Note: the PDK is modified. The flow below ran on IHP SG13G2 with a modified .lib file, in which the cells' delays, pin capacitances and power were randomly rescaled. The results are therefore not those of the original IHP SG13G2. The other PDK files (.lef, .gds, wire RC) are unchanged.

**src/rtl/lfsr_pkg.sv**
```systemverilog
// lfsr_pkg: shared constants and types for the 4-bit PRBS (x^4+x^3+1) generator/checker pair.
//   LFSR_W       history/shift-register width
//   TAP_A/TAP_B  feedback taps: the next bit is hist[TAP_A] ^ hist[TAP_B]
//   chk_state_t  checker FSM states
package lfsr_pkg;

    localparam int LFSR_W = 4;
    localparam int TAP_A  = 4;
    localparam int TAP_B  = 3;

    typedef enum logic [1:0] {
        SEED,
        HUNT,
        LOCKED
    } chk_state_t;

endpackage

```
**src/rtl/prbs_predictor.sv**
```systemverilog
// prbs_predictor: 4-bit history register and next-bit predictor.
//   clk, rst   clock, async active-high reset (history cleared)
//   shift_en   shift one bit into the history this cycle
//   load_sel   0: shift in the received bit_in, 1: shift in pred (flywheel)
//   bit_in     received serial bit
//   pred       prediction for the bit about to arrive
//   hist_zero  history is all zeros (LFSR lock-up pattern)
module prbs_predictor
    import lfsr_pkg::*;
(
    input  logic clk,
    input  logic rst,
    input  logic shift_en,
    input  logic load_sel,
    input  logic bit_in,
    output logic pred,
    output logic hist_zero
);

    // hist[1] is the newest bit, hist[LFSR_W] the oldest
    logic [LFSR_W:1] hist;

    always_ff @(posedge clk or posedge rst) begin
        if (rst)
            hist <= '0;
        else if (shift_en)
            hist <= {hist[LFSR_W-1:1], (load_sel ? pred : bit_in)};
    end

    assign pred      = hist[TAP_A] ^ hist[TAP_B];
    assign hist_zero = (hist == '0);

endmodule

```
**config.mk**
```make
export PLATFORM = ihp-sg13g2
export DESIGN_NAME = prbs_predictor
export DESIGN_NICKNAME = d
export VERILOG_FILES = /design/src/rtl/lfsr_pkg.sv /design/src/rtl/prbs_predictor.sv
export SDC_FILE = /design/constraint.sdc
export NUM_CORES = 1
export LEC_CHECK = 0
export BUFFER_PORTS_ARGS = -buffer_cell sg13g2_buf_2
export CAP_MARGIN = 20
export CORE_AREA = 20 20 83 86
export CTS_BUF_LIST = sg13g2_buf_8
export DETAILED_ROUTE_END_ITERATION = 10
export DIE_AREA = 0 0 103 106
export GPL_ROUTABILITY_DRIVEN = 0
export LIB_FILES = /design/modified/sg13g2_stdcell_typ_1p20V_25C.lib
export PLACE_DENSITY_LB_ADDON = 0.25
export SYNTH_ARGS = -nofsm -noshare
export SYNTH_HDL_FRONTEND = slang
export SYNTH_SLANG_ARGS = --single-unit
export TNS_END_PERCENT = 20
```
**constraint.sdc**
```tcl
create_clock -name clk -period 0.8 [get_ports clk]
set_clock_uncertainty 0.05 [all_clocks]
set_input_delay 0.16 -clock clk [delete_from_list [all_inputs] [get_ports clk]]
set_output_delay 0.16 -clock clk [all_outputs]
set_load 0.02 [all_outputs]
```
**ihp-sg13g2_excerpts/config.mk**
```make
# Some lines of ihp-sg13g2/config.mk
# A value set with ?= is a default, which the design's own settings replace.
export DONT_USE_CELLS += \
sg13g2_lgcp_1 \
sg13g2_sighold \
sg13g2_slgcp_1 \
sg13g2_dfrbp_2
export IO_PLACER_V ?= Metal2
export IO_PLACER_H ?= Metal3
export CORE_MARGIN ?= 17.5
export PLACE_DENSITY ?= 0.65
export MIN_ROUTING_LAYER    ?= Metal2
export MAX_ROUTING_LAYER    ?= Metal5
```
**ihp-sg13g2_excerpts/tech.lef**
```lef
# Some lines of ihp-sg13g2/lef/sg13g2_tech.lef
LAYER Metal1
  TYPE ROUTING ;
  DIRECTION HORIZONTAL ;
  PITCH 0.42 ;
  WIDTH 0.16 ;
END Metal1
LAYER Metal2
  TYPE ROUTING ;
  DIRECTION VERTICAL ;
  PITCH 0.48 ;
  WIDTH 0.20 ;
END Metal2
LAYER Metal3
  TYPE ROUTING ;
  DIRECTION HORIZONTAL ;
  PITCH 0.42 ;
  WIDTH 0.20 ;
END Metal3
LAYER Metal4
  TYPE ROUTING ;
  DIRECTION VERTICAL ;
  PITCH 0.48 ;
  WIDTH 0.20 ;
END Metal4
LAYER Metal5
  TYPE ROUTING ;
  DIRECTION HORIZONTAL ;
  PITCH 0.42 ;
  WIDTH 0.20 ;
END Metal5
# Some lines of ihp-sg13g2/lef/sg13g2_stdcell.lef
SITE CoreSite
  CLASS CORE ;
  SIZE 0.48 BY 3.78 ;
END CoreSite
```
**ihp-sg13g2_excerpts/setRC.tcl**
```tcl
# Some lines of ihp-sg13g2/setRC.tcl
# Resistance in kohm and capacitance in pF, per um of wire. Final timing uses extracted values instead.
set_layer_rc -layer Metal2 -resistance 2.53519E-03 -capacitance 1.69121E-04
set_layer_rc -layer Metal3 -resistance 1.54329E-03 -capacitance 1.82832E-04
set_layer_rc -layer Metal4 -resistance 6.31424E-04 -capacitance 1.66454E-04
set_layer_rc -layer Metal5 -resistance 6.84051E-04 -capacitance 8.57431E-05
set_wire_rc -signal -resistance 2.07259E-03 -capacitance 1.73072E-04
set_wire_rc -clock -resistance 2.48603E-03 -capacitance 1.44812E-04
```
**ihp-sg13g2_excerpts/modified/cells.lib**
```liberty
/* modified .lib (not the original values) */
/* Excerpt of the modified library that the flow read. It holds, for a selection of cell families,
   the type with the most total area after synthesis of run 1. It also covers part of the worst
   setup path after layout of run 1. Delay tables are given for some arcs of that path, cut to the
   rows and columns near its slews and loads. Further tables are examples, with their first few
   index points only. Other cells, attributes and tables are omitted. */
/* /design/modified/sg13g2_stdcell_typ_1p20V_25C.lib (modified) */
library (sg13g2_stdcell_typ_1p20V_25C) {
  delay_model : table_lookup;
  capacitive_load_unit (1,pf);
  leakage_power_unit : "1pW";
  time_unit : "1ns";
  voltage_unit : "1V";
  input_threshold_pct_fall : 50;
  input_threshold_pct_rise : 50;
  nom_voltage : 1.2;
  output_threshold_pct_fall : 50;
  output_threshold_pct_rise : 50;
  slew_lower_threshold_pct_fall : 20;
  slew_lower_threshold_pct_rise : 20;
  slew_upper_threshold_pct_fall : 80;
  slew_upper_threshold_pct_rise : 80;
  power_lut_template (POWER_7x7ds1) {
    variable_1 : input_transition_time;
    variable_2 : total_output_net_capacitance;
  }
  lu_table_template (TIMING_DELAY_7x7ds1) {
    variable_1 : input_net_transition;
    variable_2 : total_output_net_capacitance;
  }
  power_lut_template (passive_POWER_7x1ds1) {
    variable_1 : input_transition_time;
  }
  cell (sg13g2_buf_2) {
    area : 9.072;
    pin (X) {
      direction : "output";
      function : "A";
      max_capacitance : 0.6;
      timing () {
        related_pin : "A";
        timing_sense : positive_unate;
        timing_type : combinational;
        cell_rise (TIMING_DELAY_7x7ds1) {
          index_1 ("0.0966, 0.174");
          index_2 ("0.001, 0.0468");
          values ( \
            "0.101924, 0.179548", \
            "0.128329, 0.207568" \
          );
        }
      }
    }
    pin (A) {
      direction : "input";
      capacitance : 0.00374554;
      rise_capacitance : 0.00380809;
      fall_capacitance : 0.00368299;
    }
  }
  cell (sg13g2_dfrbpq_1) {
    area : 48.9888;
    cell_leakage_power : 546.252;
    pin (Q) {
      direction : "output";
      function : "IQ";
      max_capacitance : 0.3;
    }
    pin (CLK) {
      direction : "input";
      capacitance : 0.004293;
      rise_capacitance : 0.00460249;
      fall_capacitance : 0.00393193;
      internal_power () {
        rise_power (passive_POWER_7x1ds1) {
          index_1 ("0.0186, 0.0966, 0.174");
          values ( \
            "0.00706995, 0.00682272, 0.00683962" \
          );
        }
      }
    }
    pin (D) {
      direction : "input";
      capacitance : 0.00220041;
      rise_capacitance : 0.00218477;
      fall_capacitance : 0.00221607;
    }
    pin (RESET_B) {
      direction : "input";
      capacitance : 0.00788432;
      rise_capacitance : 0.00789971;
      fall_capacitance : 0.00787149;
    }
    ff (IQ,IQN) {
      clear : "RESET_B'";
      clocked_on : "CLK";
      next_state : "D";
    }
  }
  cell (sg13g2_dfrbpq_2) {
    area : 50.8032;
    pin (Q) {
      direction : "output";
      function : "IQ";
      max_capacitance : 0.6;
      timing () {
        related_pin : "CLK";
        timing_sense : non_unate;
        timing_type : rising_edge;
        cell_fall (TIMING_DELAY_7x7ds1) {
          index_1 ("0.0186, 0.0966");
          index_2 ("0.001, 0.0468, 0.078");
          values ( \
            "0.178472, 0.245211, 0.282724", \
            "0.218679, 0.285341, 0.322895" \
          );
        }
      }
    }
    pin (CLK) {
      direction : "input";
      capacitance : 0.00430754;
      rise_capacitance : 0.00461756;
      fall_capacitance : 0.00394585;
    }
    pin (D) {
      direction : "input";
      capacitance : 0.00220608;
      rise_capacitance : 0.00219066;
      fall_capacitance : 0.00222152;
    }
    pin (RESET_B) {
      direction : "input";
      capacitance : 0.00795262;
      rise_capacitance : 0.00796867;
      fall_capacitance : 0.00793924;
    }
    ff (IQ,IQN) {
      clear : "RESET_B'";
      clocked_on : "CLK";
      next_state : "D";
    }
  }
  cell (sg13g2_inv_1) {
    area : 5.4432;
    cell_leakage_power : 78.754;
    pin (Y) {
      direction : "output";
      function : "!(A)";
      max_capacitance : 0.3;
      timing () {
        related_pin : "A";
        timing_sense : negative_unate;
        timing_type : combinational;
        cell_rise (TIMING_DELAY_7x7ds1) {
          index_1 ("0.0186, 0.0966");
          index_2 ("0.001, 0.0234");
          values ( \
            "0.0178913, 0.0738603", \
            "0.0346551, 0.11082" \
          );
        }
      }
    }
    pin (A) {
      direction : "input";
      capacitance : 0.00349829;
      rise_capacitance : 0.00356142;
      fall_capacitance : 0.00343517;
    }
  }
  cell (sg13g2_mux2_1) {
    area : 18.144;
    cell_leakage_power : 167.511;
    pin (X) {
      direction : "output";
      function : "(!S*A0)+(S*A1)";
      max_capacitance : 0.3;
      timing () {
        related_pin : "A0";
        timing_sense : positive_unate;
        timing_type : combinational;
        cell_rise (TIMING_DELAY_7x7ds1) {
          index_1 ("0.0186, 0.0966, 0.174");
          index_2 ("0.001, 0.0234, 0.039");
          values ( \
            "0.0878716, 0.166418, 0.21579", \
            "0.127371, 0.206288, 0.255768", \
            "0.154251, 0.234161, 0.283799" \
          );
        }
      }
      internal_power () {
        related_pin : "S";
        rise_power (POWER_7x7ds1) {
          index_1 ("0.0186, 0.0966");
          index_2 ("0.001, 0.0234, 0.039");
          values ( \
            "0.00744295, 0.00775504, 0.00777759", \
            "0.00736805, 0.00766432, 0.00771221" \
          );
        }
      }
    }
    pin (A0) {
      direction : "input";
      capacitance : 0.00375374;
      rise_capacitance : 0.00381106;
      fall_capacitance : 0.00369641;
    }
    pin (A1) {
      direction : "input";
      capacitance : 0.00389422;
      rise_capacitance : 0.00395132;
      fall_capacitance : 0.00383713;
    }
    pin (S) {
      direction : "input";
      capacitance : 0.00681792;
      rise_capacitance : 0.0068804;
      fall_capacitance : 0.00675544;
    }
  }
  cell (sg13g2_nor4_1) {
    area : 10.8864;
    cell_leakage_power : 118.717;
    pin (Y) {
      direction : "output";
      function : "!(A+B+C+D)";
      max_capacitance : 0.3;
    }
    pin (A) {
      direction : "input";
      capacitance : 0.00448012;
      rise_capacitance : 0.0044286;
      fall_capacitance : 0.00453164;
    }
    pin (B) {
      direction : "input";
      capacitance : 0.0045045;
      rise_capacitance : 0.00449081;
      fall_capacitance : 0.00451818;
    }
    pin (C) {
      direction : "input";
      capacitance : 0.00445849;
      rise_capacitance : 0.00447925;
      fall_capacitance : 0.00443772;
    }
    pin (D) {
      direction : "input";
      capacitance : 0.00424888;
      rise_capacitance : 0.00438669;
      fall_capacitance : 0.00411109;
    }
  }
  cell (sg13g2_nor4_2) {
    area : 21.7728;
    pin (Y) {
      direction : "output";
      function : "!(A+B+C+D)";
      max_capacitance : 0.6;
      timing () {
        related_pin : "C";
        timing_sense : negative_unate;
        timing_type : combinational;
        cell_rise (TIMING_DELAY_7x7ds1) {
          index_1 ("0.0186, 0.0966, 0.174");
          index_2 ("0.001, 0.0468");
          values ( \
            "0.102468, 0.410487", \
            "0.128985, 0.439744", \
            "0.14681, 0.466947" \
          );
        }
      }
    }
    pin (A) {
      direction : "input";
      capacitance : 0.00863832;
      rise_capacitance : 0.00853852;
      fall_capacitance : 0.0087381;
    }
    pin (B) {
      direction : "input";
      capacitance : 0.00857574;
      rise_capacitance : 0.00854971;
      fall_capacitance : 0.00860175;
    }
    pin (C) {
      direction : "input";
      capacitance : 0.00850809;
      rise_capacitance : 0.00855022;
      fall_capacitance : 0.00846596;
    }
    pin (D) {
      direction : "input";
      capacitance : 0.00830096;
      rise_capacitance : 0.00857802;
      fall_capacitance : 0.00802389;
    }
  }
  cell (sg13g2_xor2_1) {
    area : 14.5152;
    cell_leakage_power : 210.691;
    pin (X) {
      direction : "output";
      function : "(A^B)";
      max_capacitance : 0.3;
      timing () {
        related_pin : "A";
        timing_sense : non_unate;
        timing_type : combinational;
        cell_rise (TIMING_DELAY_7x7ds1) {
          index_1 ("0.0186, 0.0966");
          index_2 ("0.001, 0.0234, 0.039");
          values ( \
            "0.0434574, 0.141094, 0.207964", \
            "0.0646313, 0.165588, 0.232676" \
          );
        }
      }
      internal_power () {
        related_pin : "B";
        rise_power (POWER_7x7ds1) {
          index_1 ("0.0186, 0.0966, 0.174");
          index_2 ("0.001, 0.0234");
          values ( \
            "0.00460136, 0.00433023", \
            "0.00415011, 0.00411417", \
            "0.00404933, 0.00406304" \
          );
        }
      }
    }
    pin (A) {
      direction : "input";
      capacitance : 0.00827319;
      rise_capacitance : 0.00837166;
      fall_capacitance : 0.00817471;
    }
    pin (B) {
      direction : "input";
      capacitance : 0.00739528;
      rise_capacitance : 0.00751215;
      fall_capacitance : 0.00727841;
    }
  }
}
```
Results with the modified .lib:
# [Use of the excerpt's cells after synthesis of run 1]
[synth_cells_by_type] cell="dfrbpq_1" count=4 total_area_um2=196.0
[synth_cells_by_type] cell="mux2_1" count=3 total_area_um2=54.4
[synth_cells_by_type] cell="xor2_1" count=1 total_area_um2=14.5
[synth_cells_by_type] cell="nor4_1" count=1 total_area_um2=10.9
[synth_cells_by_type] cell="inv_1" count=1 total_area_um2=5.4
[synth_cells_by_type] cell="types not in the excerpt (1)" count=2 total_area_um2=39.9
[synth_cells_by_type] cell="all cells" count=12 total_area_um2=321.1

# [Worst setup path after layout of run 1, arc by arc]
# With extracted wires. A load is pins plus wire; the timer also models wire resistance, so a delay can differ from the table's value at that load.
[layout_path_start] path_type="register to output" launch_clock_arrival_ns=0.1349
[layout_path_arcs] cell="dfrbpq_2" arc="CLK -> Q" edge_in_out="rise -> fall" wire_delay_in_ns=0.0000 input_transition_ns=0.0215 fanout=3 load_cap_pF=0.0248 cell_delay_ns=0.2145 t_out_ns=0.3494
[layout_path_arcs] cell="nor4_2" arc="C -> Y" edge_in_out="fall -> rise" wire_delay_in_ns=0.0002 input_transition_ns=0.0540 fanout=1 load_cap_pF=0.0051 cell_delay_ns=0.1423 t_out_ns=0.4918
[layout_path_arcs] cell="buf_2" arc="A -> X" edge_in_out="rise -> rise" wire_delay_in_ns=0.0001 input_transition_ns=0.1193 fanout=1 load_cap_pF=0.0235 cell_delay_ns=0.1478 t_out_ns=0.6396
[layout_capture] arrival_ns=0.6400 t_required_ns=0.5900 setup_slack_ns=-0.0500

Results with the modified .lib:
==> flow_summary.ini, run 1 <==
[status]
outcome = complete, but fails checks
violations_in_the_final_reports = setup timing

[pwr]
leakage_power_summed_over_all_cells_uw = 0.180
switching_share = 0.339
switchingPower_uw = 306
internal_power_uw = 597
logic_pwr_share = 0.288
power-per-cell-area_mw_per_mm2 = 1860
ir_worst_vdd_v = 0.00444
pwr-share-seq = 0.380
power_frac_clock = 0.333

[flow_run]
max-cap-violations = 0

[finish]
seq_area_um2 = 203
nets = 31
register_ranked_first_by_flip_flop_count = hist
total_area_of_multi_input_combinational_cells_um2 = 131
largest_reg_flops = 4
areaGrowthSynthToFinish_pct = 51.4
largest_registers = hist x4
antenna_cells_inserted = 0
fill_cells = 284
share_of_final_layout_standard_cells_stronger_than_drive_strength_1 = 0.667
utilization = 0.129

[logic_synthesis]
post_synth.cell_area_avg_um2 = 26.8
share_of_synthesized_area_occupied_by_flip_flops_and_latches = 0.610
count_of_state_elements_after_synthesis = 4
yosys_warnings = 1
synthCells = 12
synth_cell_types = 6
syn_nets = 17
synth.cell_area_um2 = 321

[sta]
timing.final.ws_setup_ns = -0.0501
worstMarginPinSlew_ns = 0.131
timing.final.hold_violations = 0
setup_repair_after_global_routing_missed_its_margin = true
setup_tns_ns = -0.0948
fin_crit_ns = 0.850
max_clock_freq_mhz = 1180
final_min_period_over_clock_period = 1.06
finalSetupViolations = 2
slew_viol_final = 0
pins_over_their_fanout_limit = 0
max-slew-margin-rel = 0.948

[floorplanning]
taps = 0
overall_die_height_um = 106
core_mm2 = 0.00377
rows = 16
horiz_die_dim_um = 103
ios = 7
start_util = 0.0851
dieArea_mm2 = 0.0109

[detailed_routing]
drt_iter0_markers = 10
drt_pass1_iterations = 2
detail_route.vias_per_cell = 4.96
routed_wire_length_per_instance_um = 27.9
route.antenna.remaining_nets = 0
route.vias.total = 119
detail_route.drc_violations = 0
detail_route.wirelength_um = 670

[clock_tree]
worst_setup_hold_path_clk_slew_ns = 0.02
clock_tree.htree_level_count = 1
cts_buffer_depth = 2
tritoncts_clock_tree = done
cts_buffers = 3
clock_latency_ns = 0.13
clock-sinks = 4
cts-hold-fix-buffers = 0
ctsRootBufferMaster = sg13g2_buf_8

[worst_setup_path]
worst-endpoint-arrival_ns = 0.64
startpoint_type = flip-flop
cp.required_ns = 0.59
type_of_the_worst_setup_path = reg -> out
worst_setup_path_end_kind = output port
critPathMaxFanout = 3

[global_route]
grt_antenna_before_repair = 0
groute.usage.overall = 0.0101
grt_pass1_vias = 149
grt_use_metal4 = 0
metal3_usage = 0.0211
grt.metal2_usage = 0.0189
overflow = 0
gr-max-usage-layer = Metal3
grt_max_degree = 5
first_pass_grt_wire_length_um = 943

[place]
buffer_ports.inserted = 6
hpwlAfterDp_um = 551

[hold_path]
holdCritPathClass = in -> reg
-- metal layers --
layer,wire (um),vias to the layer above,part of all wire
Metal5,0,-,0
Metal3,403,0,0.60
Metal1,-,71,-
Metal2,266,48,0.40
Metal4,0,0,0
-- cell usage after synthesis --
| cell | n | share of area |
|---|---|---|
| sg13g2_nor4_1 | 1 | 0.034 |
| sg13g2_dfrbpq_1 | 4 | 0.61 |
| sg13g2_mux2_2 | 2 | 0.12 |
| sg13g2_inv_1 | 1 | 0.017 |
| sg13g2_mux2_1 | 3 | 0.17 |
| sg13g2_xor2_1 | 1 | 0.045 |
-- layout make-up --
| cell class | count | share of cell area |
|---|---|---|
| clock buffers | 3 | 0.146 |
| flip-flops and latches | 4 | 0.418 |
| repair buffers | 9 | 0.157 |
| multi-input cells | 7 | 0.269 |
| inverters | 1 | 0.0112 |
-- worst paths after layout --
kind	from	end	cells past startpoint	slack, ns
max	hist[3]$_DFFE_PP0P_	hist_zero	2	-0.05
min	shift_en	hist[2]$_DFFE_PP0P_	2	0.27
max reg2reg	hist[3]$_DFFE_PP0P_	hist[1]$_DFFE_PP0P_	3	0.02
min reg2reg	hist[4]$_DFFE_PP0P_	hist[4]$_DFFE_PP0P_	1	0.36
max in group asynchronous	rst	hist[4]$_DFFE_PP0P_	2	0.39
min in group asynchronous	rst	hist[2]$_DFFE_PP0P_	2	0.29
-- stage by stage --
step	hold WS (ns)	setup slack, ns	instance area (um2)	power [uW]	std cells
5_1_grt	0.279	-0.104	486	953	24
6_report	0.265	-0.0501	486	903	24
3_3_place_gp	0.340	0.0218	394	556	20
4_1_cts	0.262	-0.0685	486	916	24
2_1_floorplan	0.264	-0.000915	325	463	12
3_5_place_dp	0.355	0.00855	394	579	20
-- kinds of logic (layout without fill, tap and decap cells) --
family | after synthesis | in the layout | synth area share
multiplexers | 5 | 5 | 0.294
flip-flops | 4 | 4 | 0.610
XOR/XNOR | 1 | 1 | 0.0452
AND/OR/NAND/NOR | 1 | 1 | 0.0339
buffers and inverters | 1 | 13 | 0.0169
-- power groups by stage --
stage / Sequential (uW) / Clock, uW / Combinational (uW)
finish: 343 / 300 / 260
global route: 356 / 310 / 287
CTS: 344 / 304 / 268
detailed placement: 330 / 0 / 249
global placement: 320 / 0 / 236
floorplan: 323 / 0 / 140
-- worst max-delay path, stage by stage, from the launching register on --
cell,delay (ns)
sg13g2_dfrbpq_2,0.21
sg13g2_nor4_2,0.14
sg13g2_buf_2,0.15
-- cell usage in the layout, fill, tap and decap left out --
cell type        instances
sg13g2_mux2_2            2
sg13g2_buf_2             6
sg13g2_nor4_2            1
sg13g2_buf_8             3
sg13g2_inv_1             1
sg13g2_buf_1             3
sg13g2_dfrbpq_2          4
sg13g2_xor2_1            1
sg13g2_mux2_1            3
-- what timing repair did --
item / 4_1_cts / 5_1_grt
setup endpoints to repair: 3 / 3
gates resized for setup: 3 / 0
setup buffers: 1 / 0
pin swaps: 1 / 1
No activity file was read; power rests on OpenSTA's default activity.
==> inputs of run 2 (changes only) <==
ABC_AREA = 1   (was unset)
Results with the modified .lib:
==> flow_summary.ini, run 2 <==
[worst_setup_path]
type_of_the_worst_setup_path = reg -> out
critPathMaxFanout = 3
worst-endpoint-arrival_ns = 0.66
worst_setup_path_end_kind = output port
r2r-start = hist[3]$_DFFE_PP0P_
r2r_setup_slack_ns = 0.14
setup.worst_path.start = hist[4]$_DFFE_PP0P_
reg2reg_to = hist[1]$_DFFE_PP0P_
r2r.worst_path.cells = 4
critical_path.endpoint = hist_zero
cp.required_ns = 0.59
startpoint_type = flip-flop

[place]
placed_area_um2 = 421
buffer_ports.inserted = 6
dpl.cell_count = 28
hpwlAfterDp_um = 607

[logic_synthesis]
netlist.area_leader.share = 0.568
synth_top_area_cell = sg13g2_dfrbpq_1
post_synth.cell_area_avg_um2 = 18.1
synth.cell_area_um2 = 345
synthCells = 19
ys_dominant_reg_cell = sg13g2_dfrbpq_1
syn_nets = 24
synth.cells.most_frequent = 5 x sg13g2_inv_1, 4 x sg13g2_dfrbpq_1, 4 x sg13g2_nand2_1, 2 x sg13g2_mux2_2
share_of_synthesized_area_occupied_by_flip_flops_and_latches = 0.568
post_synth_main_area_contributors = sg13g2_dfrbpq_1 57%, sg13g2_mux2_2 12%, sg13g2_nand2_1 8.4%, sg13g2_inv_1 7.9%, sg13g2_mux2_1 5.3%
yosys_warnings = 1
count_of_state_elements_after_synthesis = 4
yosysMostFrequentCell = sg13g2_inv_1
synth_cell_types = 8

[status]
outcome = complete, but fails checks
violations_in_the_final_reports = setup timing

[finish]
finished_layout_cells = 31
largest_registers = hist x4
fill_cells = 295
antenna_cells_inserted = 0
share_of_final_layout_standard_cells_stronger_than_drive_strength_1 = 0.419
final_design_area_no_fill_um2 = 504
most_frequent_standard_cell_in_the_layout_excluding_fill_and_tap_cells = sg13g2_buf_2
utilization = 0.134
register_ranked_first_by_flip_flop_count = hist
largest_reg_flops = 4
mostFrequentLayoutCells = 6 x sg13g2_buf_2, 5 x sg13g2_inv_1, 4 x sg13g2_nand2_1
areaGrowthSynthToFinish_pct = 46.3
nets = 38

[pwr]
ir_worst_vdd_v = 0.00287
power-per-cell-area_mw_per_mm2 = 1510
leakage_power_summed_over_all_cells_uw = 0.178

[global_route]
groute.usage.overall = 0.0127
first_pass_grt_wire_length_mm = 1.19
overflow = 0
grt_antenna_before_repair = 0
grt_max_degree = 5
grt_pass1_vias = 168

[detailed_routing]
wl_metal3_um = 224
route.vias.total = 138
detail_route.vias_per_cell = 4.45
route.antenna.remaining_nets = 0
routed_wire_length_per_instance_um = 22.8
drt_iter0_markers = 1
metal2Wirelength_um = 484
drt_pass1_iterations = 2
detail_route.drc_violations = 0
detail_route.wirelength_um = 708
metal4RoutedLength_um = 0

[clock_tree]
cts_buffer_depth = 2
cts_post_setup_buffers_inserted = 0
clock_tree.htree_level_count = 1
clock_latency_ns = 0.14
clock-sinks = 4
worst_setup_hold_path_clk_slew_ns = 0.02
cts_buffers = 3
tritoncts_clock_tree = done
ctsRootBufferMaster = sg13g2_buf_8

[sta]
max_clock_freq_mhz = 1150
max-slew-margin-rel = 0.946
finalSetupViolations = 2
fin_crit_ns = 0.872
final_min_period_over_clock_period = 1.09
pins_over_their_fanout_limit = 0
worstMarginPinSlew_ns = 0.136
slew_viol_final = 0
fin_hold_ws_ns = 0.199
timing.final.hold_violations = 0
setup_tns_ns = -0.116
setup_repair_after_global_routing_missed_its_margin = true
timing.final.ws_setup_ns = -0.0723

[floorplanning]
dieArea_mm2 = 0.0109
core_mm2 = 0.00377
taps = 0
start_util = 0.0913
overall_die_height_um = 106
horiz_die_dim_um = 103
ios = 7
rows = 16

[hold_path]
worst_hold_startpoint = load_sel
holdCritPathClass = in -> reg

[flow_run]
max-cap-violations = 0
==> run 2: area by class of cell <==
type / count / area (um2) / share of cell area
clock buffers: 3 / 70.8 / 0.140
inverters: 5 / 27.2 / 0.0540
repair buffers: 9 / 76.2 / 0.151
multi-input cells: 10 / 132 / 0.263
flip-flops and latches: 4 / 198 / 0.392
==> run 2: layer usage <==
| metal | track usage | part of all wire | vias to the layer above |
|---|---|---|---|
| Metal3 | 0.0168 | 0.32 | 0 |
| Metal5 | 0 | 0 | - |
| Metal2 | 0.0372 | 0.68 | 51 |
| Metal4 | 0 | 0 | 0 |
| Metal1 | - | - | 87 |
==> run 2: timing repair <==
item                                    4_1_cts  5_1_grt
endpoints found under the setup margin        2        2
pin swaps                                     1        1
gates resized for setup                       2        0
hold buffers                                  0        0
==> run 2: worst min-delay path by stage <==
stage                     slack, ns  cells past startpoint                   to
after global placement         0.35                      4  hist[1]$_DFFE_PP0P_
final                          0.20                      4  hist[1]$_DFFE_PP0P_
after floorplan                0.24                      3  hist[1]$_DFFE_PP0P_
after global routing           0.22                      4  hist[1]$_DFFE_PP0P_
after CTS                      0.20                      4  hist[1]$_DFFE_PP0P_
after detailed placement       0.35                      4  hist[1]$_DFFE_PP0P_
==> run 2: cell families after synthesis <==
kind of cell / share of synthesized area
DFF: 0.568
muxes: 0.168
AOI/OAI and AO/OA: 0.0263
and+or+nand+nor: 0.116
xor gates and xnor gates: 0.0421
buffers and inverters: 0.0789
==> run 2: through the flow <==
stage / setup slack (ns) / total power [uW]
after floorplan: 0.00160 / 369
after global placement: 0.0448 / 455
after detailed placement: 0.0364 / 453
after CTS: -0.0835 / 779
after global routing: -0.114 / 817
final: -0.0723 / 763
==> run 2: worst max-delay path, cell delays in order, from the launching register on <==
cell and delay [ns]:
sg13g2_dfrbpq_2 0.21, sg13g2_nor4_2 0.16, sg13g2_buf_2 0.15
==> run 2: power by group <==
part | internal, uW | total [uW] | switching [uW]
registers | 230 | 277 | 46.8
clock network | 206 | 307 | 100
logic | 76.1 | 179 | 103
==> inputs of run 3 (changes only) <==
--- a/config.mk
+++ b/config.mk
@@ -15,2 +15,3 @@
 export GPL_ROUTABILITY_DRIVEN = 0
+export GPL_TIMING_DRIVEN = 0
 export LIB_FILES = /design/modified/sg13g2_stdcell_typ_1p20V_25C.lib
--- a/constraint.sdc
+++ b/constraint.sdc
@@ -4,2 +4,2 @@
 set_output_delay 0.16 -clock clk [all_outputs]
-set_load 0.02 [all_outputs]
+set_load 0.01 [all_outputs]
Results with the modified .lib:
==> flow_summary.ini, run 3 (synthesis gave the netlist of run 2 again) <==
[detailed_routing]
metal4RoutedLength_um = 0
drt_iter0_markers = 3
wl_metal3_um = 246
detail_route.vias_per_cell = 4.43
detail_route.drc_violations = 0
route.vias.total = 124
detail_route.wirelength_um = 634
drt_pass1_iterations = 2
routed_wire_length_per_instance_um = 22.6
route.antenna.remaining_nets = 0
metal2Wirelength_um = 388

[hold_path]
holdCritPathClass = in -> reg
worst_hold_startpoint = load_sel

[status]
outcome = complete, but fails checks
violations_in_the_final_reports = setup timing

[place]
dpl.cell_count = 25
hpwlAfterDp_um = 530
placed_area_um2 = 399
buffer_ports.inserted = 6

[pwr]
power_frac_clock = 0.415
switchingPower_uw = 215
power-per-cell-area_mw_per_mm2 = 1480
switching_share = 0.297
logic_pwr_share = 0.185
internal_power_uw = 509
ir_worst_vdd_v = 0.00364
leakage_power_summed_over_all_cells_uw = 0.179
finalPower_uw = 724
pwr-share-seq = 0.400

[global_route]
groute.usage.overall = 0.0107
grt_antenna_before_repair = 0
grt_pass1_vias = 154
grt_max_degree = 5
overflow = 0
first_pass_grt_wire_length_um = 993

[finish]
areaGrowthSynthToFinish_pct = 41.6
antenna_cells_inserted = 0
total_area_of_multi_input_combinational_cells_um2 = 132
most_frequent_standard_cell_in_the_layout_excluding_fill_and_tap_cells = sg13g2_buf_2
share_of_final_layout_standard_cells_stronger_than_drive_strength_1 = 0.571
fill_cells = 291
nets = 35
seq_area_um2 = 203
mostFrequentLayoutCells = 6 x sg13g2_buf_2, 5 x sg13g2_inv_1, 4 x sg13g2_nand2_1, 4 x sg13g2_dfrbpq_2, 3 x sg13g2_buf_8
finished_layout_cells = 28
largest_registers = hist x4
largest_reg_flops = 4
register_ranked_first_by_flip_flop_count = hist
final_design_area_no_fill_um2 = 488

[floorplanning]
dieArea_mm2 = 0.0109
ios = 7
taps = 0
rows = 16
start_util = 0.0913
overall_die_height_um = 106
core_mm2 = 0.00377
horiz_die_dim_um = 103

[clock_tree]
clock_latency_ns = 0.13
worst_setup_hold_path_clk_slew_ns = 0.02
clock_tree.htree_level_count = 1
clock-sinks = 4
cts_buffers = 3
cts-hold-fix-buffers = 0
ctsRootBufferMaster = sg13g2_buf_8
tritoncts_clock_tree = done
cts_buffer_depth = 2
cts_post_setup_buffers_inserted = 0

[worst_setup_path]
setup.worst_path.start = hist[1]$_DFFE_PP0P_
type_of_the_worst_setup_path = reg -> out
cp.required_ns = 0.59
worst_setup_path_end_kind = output port
critPathSlowestCell = sg13g2_dfrbpq_2
crit_path_max_incr_delay_ns = 0.21
crit_path_cell_trace = nor4_2, buf_2
r2r-start = hist[3]$_DFFE_PP0P_
startpoint_type = flip-flop
critPathMaxFanout = 3
worst-endpoint-arrival_ns = 0.65

[sta]
final_min_period_over_clock_period = 1.08
max-slew-margin-rel = 0.945
timing.final.ws_setup_ns = -0.0609
finalSetupViolations = 1
max_clock_freq_mhz = 1160
slew_viol_final = 0
fin_crit_ns = 0.861
worstMarginPinSlew_ns = 0.138
setup_tns_ns = -0.0609
pins_over_their_fanout_limit = 0
timing.final.hold_violations = 0
setup_repair_after_global_routing_missed_its_margin = true

[flow_run]
max-cap-violations = 0
run 3: worst max-delay path, delay by kind of cell (launching register included):
family        cells  cell delay (ns)
flops             1             0.21
simple gates      1             0.17
buf+inv           1             0.14
run 3: worst paths after layout:
path	to	slack, ns	cells after the start
max	hist_zero	-0.06	2
min	hist[1]$_DFFE_PP0P_	0.20	4
max reg2reg	hist[1]$_DFFE_PP0P_	0.17	4
min reg2reg	hist[1]$_DFFE_PP0P_	0.28	2
max in group asynchronous	hist[1]$_DFFE_PP0P_	0.38	2
min in group asynchronous	hist[3]$_DFFE_PP0P_	0.29	2
run 3: repair_timing:
action,in CTS,in global routing
endpoints found under the setup margin,2,2
pin swaps,1,0
hold endpoints to repair,0,0
resized for setup,5,0
run 3: metal layers:
metal   track usage  part of all wire
Metal3       0.0197              0.39
Metal5            0                 0
Metal4            0                 0
Metal2       0.0234              0.61
run 3: final cells by class:
type,instances,share of cell area
multi-input combinational,10,0.271
sequential,4,0.416
inverter,5,0.0558
timing repair buffer,6,0.112
clock buffer,3,0.145
run 3: stage by stage:
stage                     hold slack (ns)   util  setup WS, ns
final                               0.201  0.129       -0.0609
after global routing                0.219  0.129       -0.0881
after CTS                           0.204  0.129       -0.0760
after detailed placement            0.278  0.106       0.00184
after global placement              0.285  0.106       0.00334
after floorplan                     0.245      -         0.136
run 3: power groups by stage:
stage                     Sequential [uW]  Clock, uW  Combinational, uW
after floorplan                       265          0               86.8
after global placement                274          0                139
after detailed placement              275          0                138
after CTS                             292        307                142
after global routing                  297        323                152
final                                 290        300                134
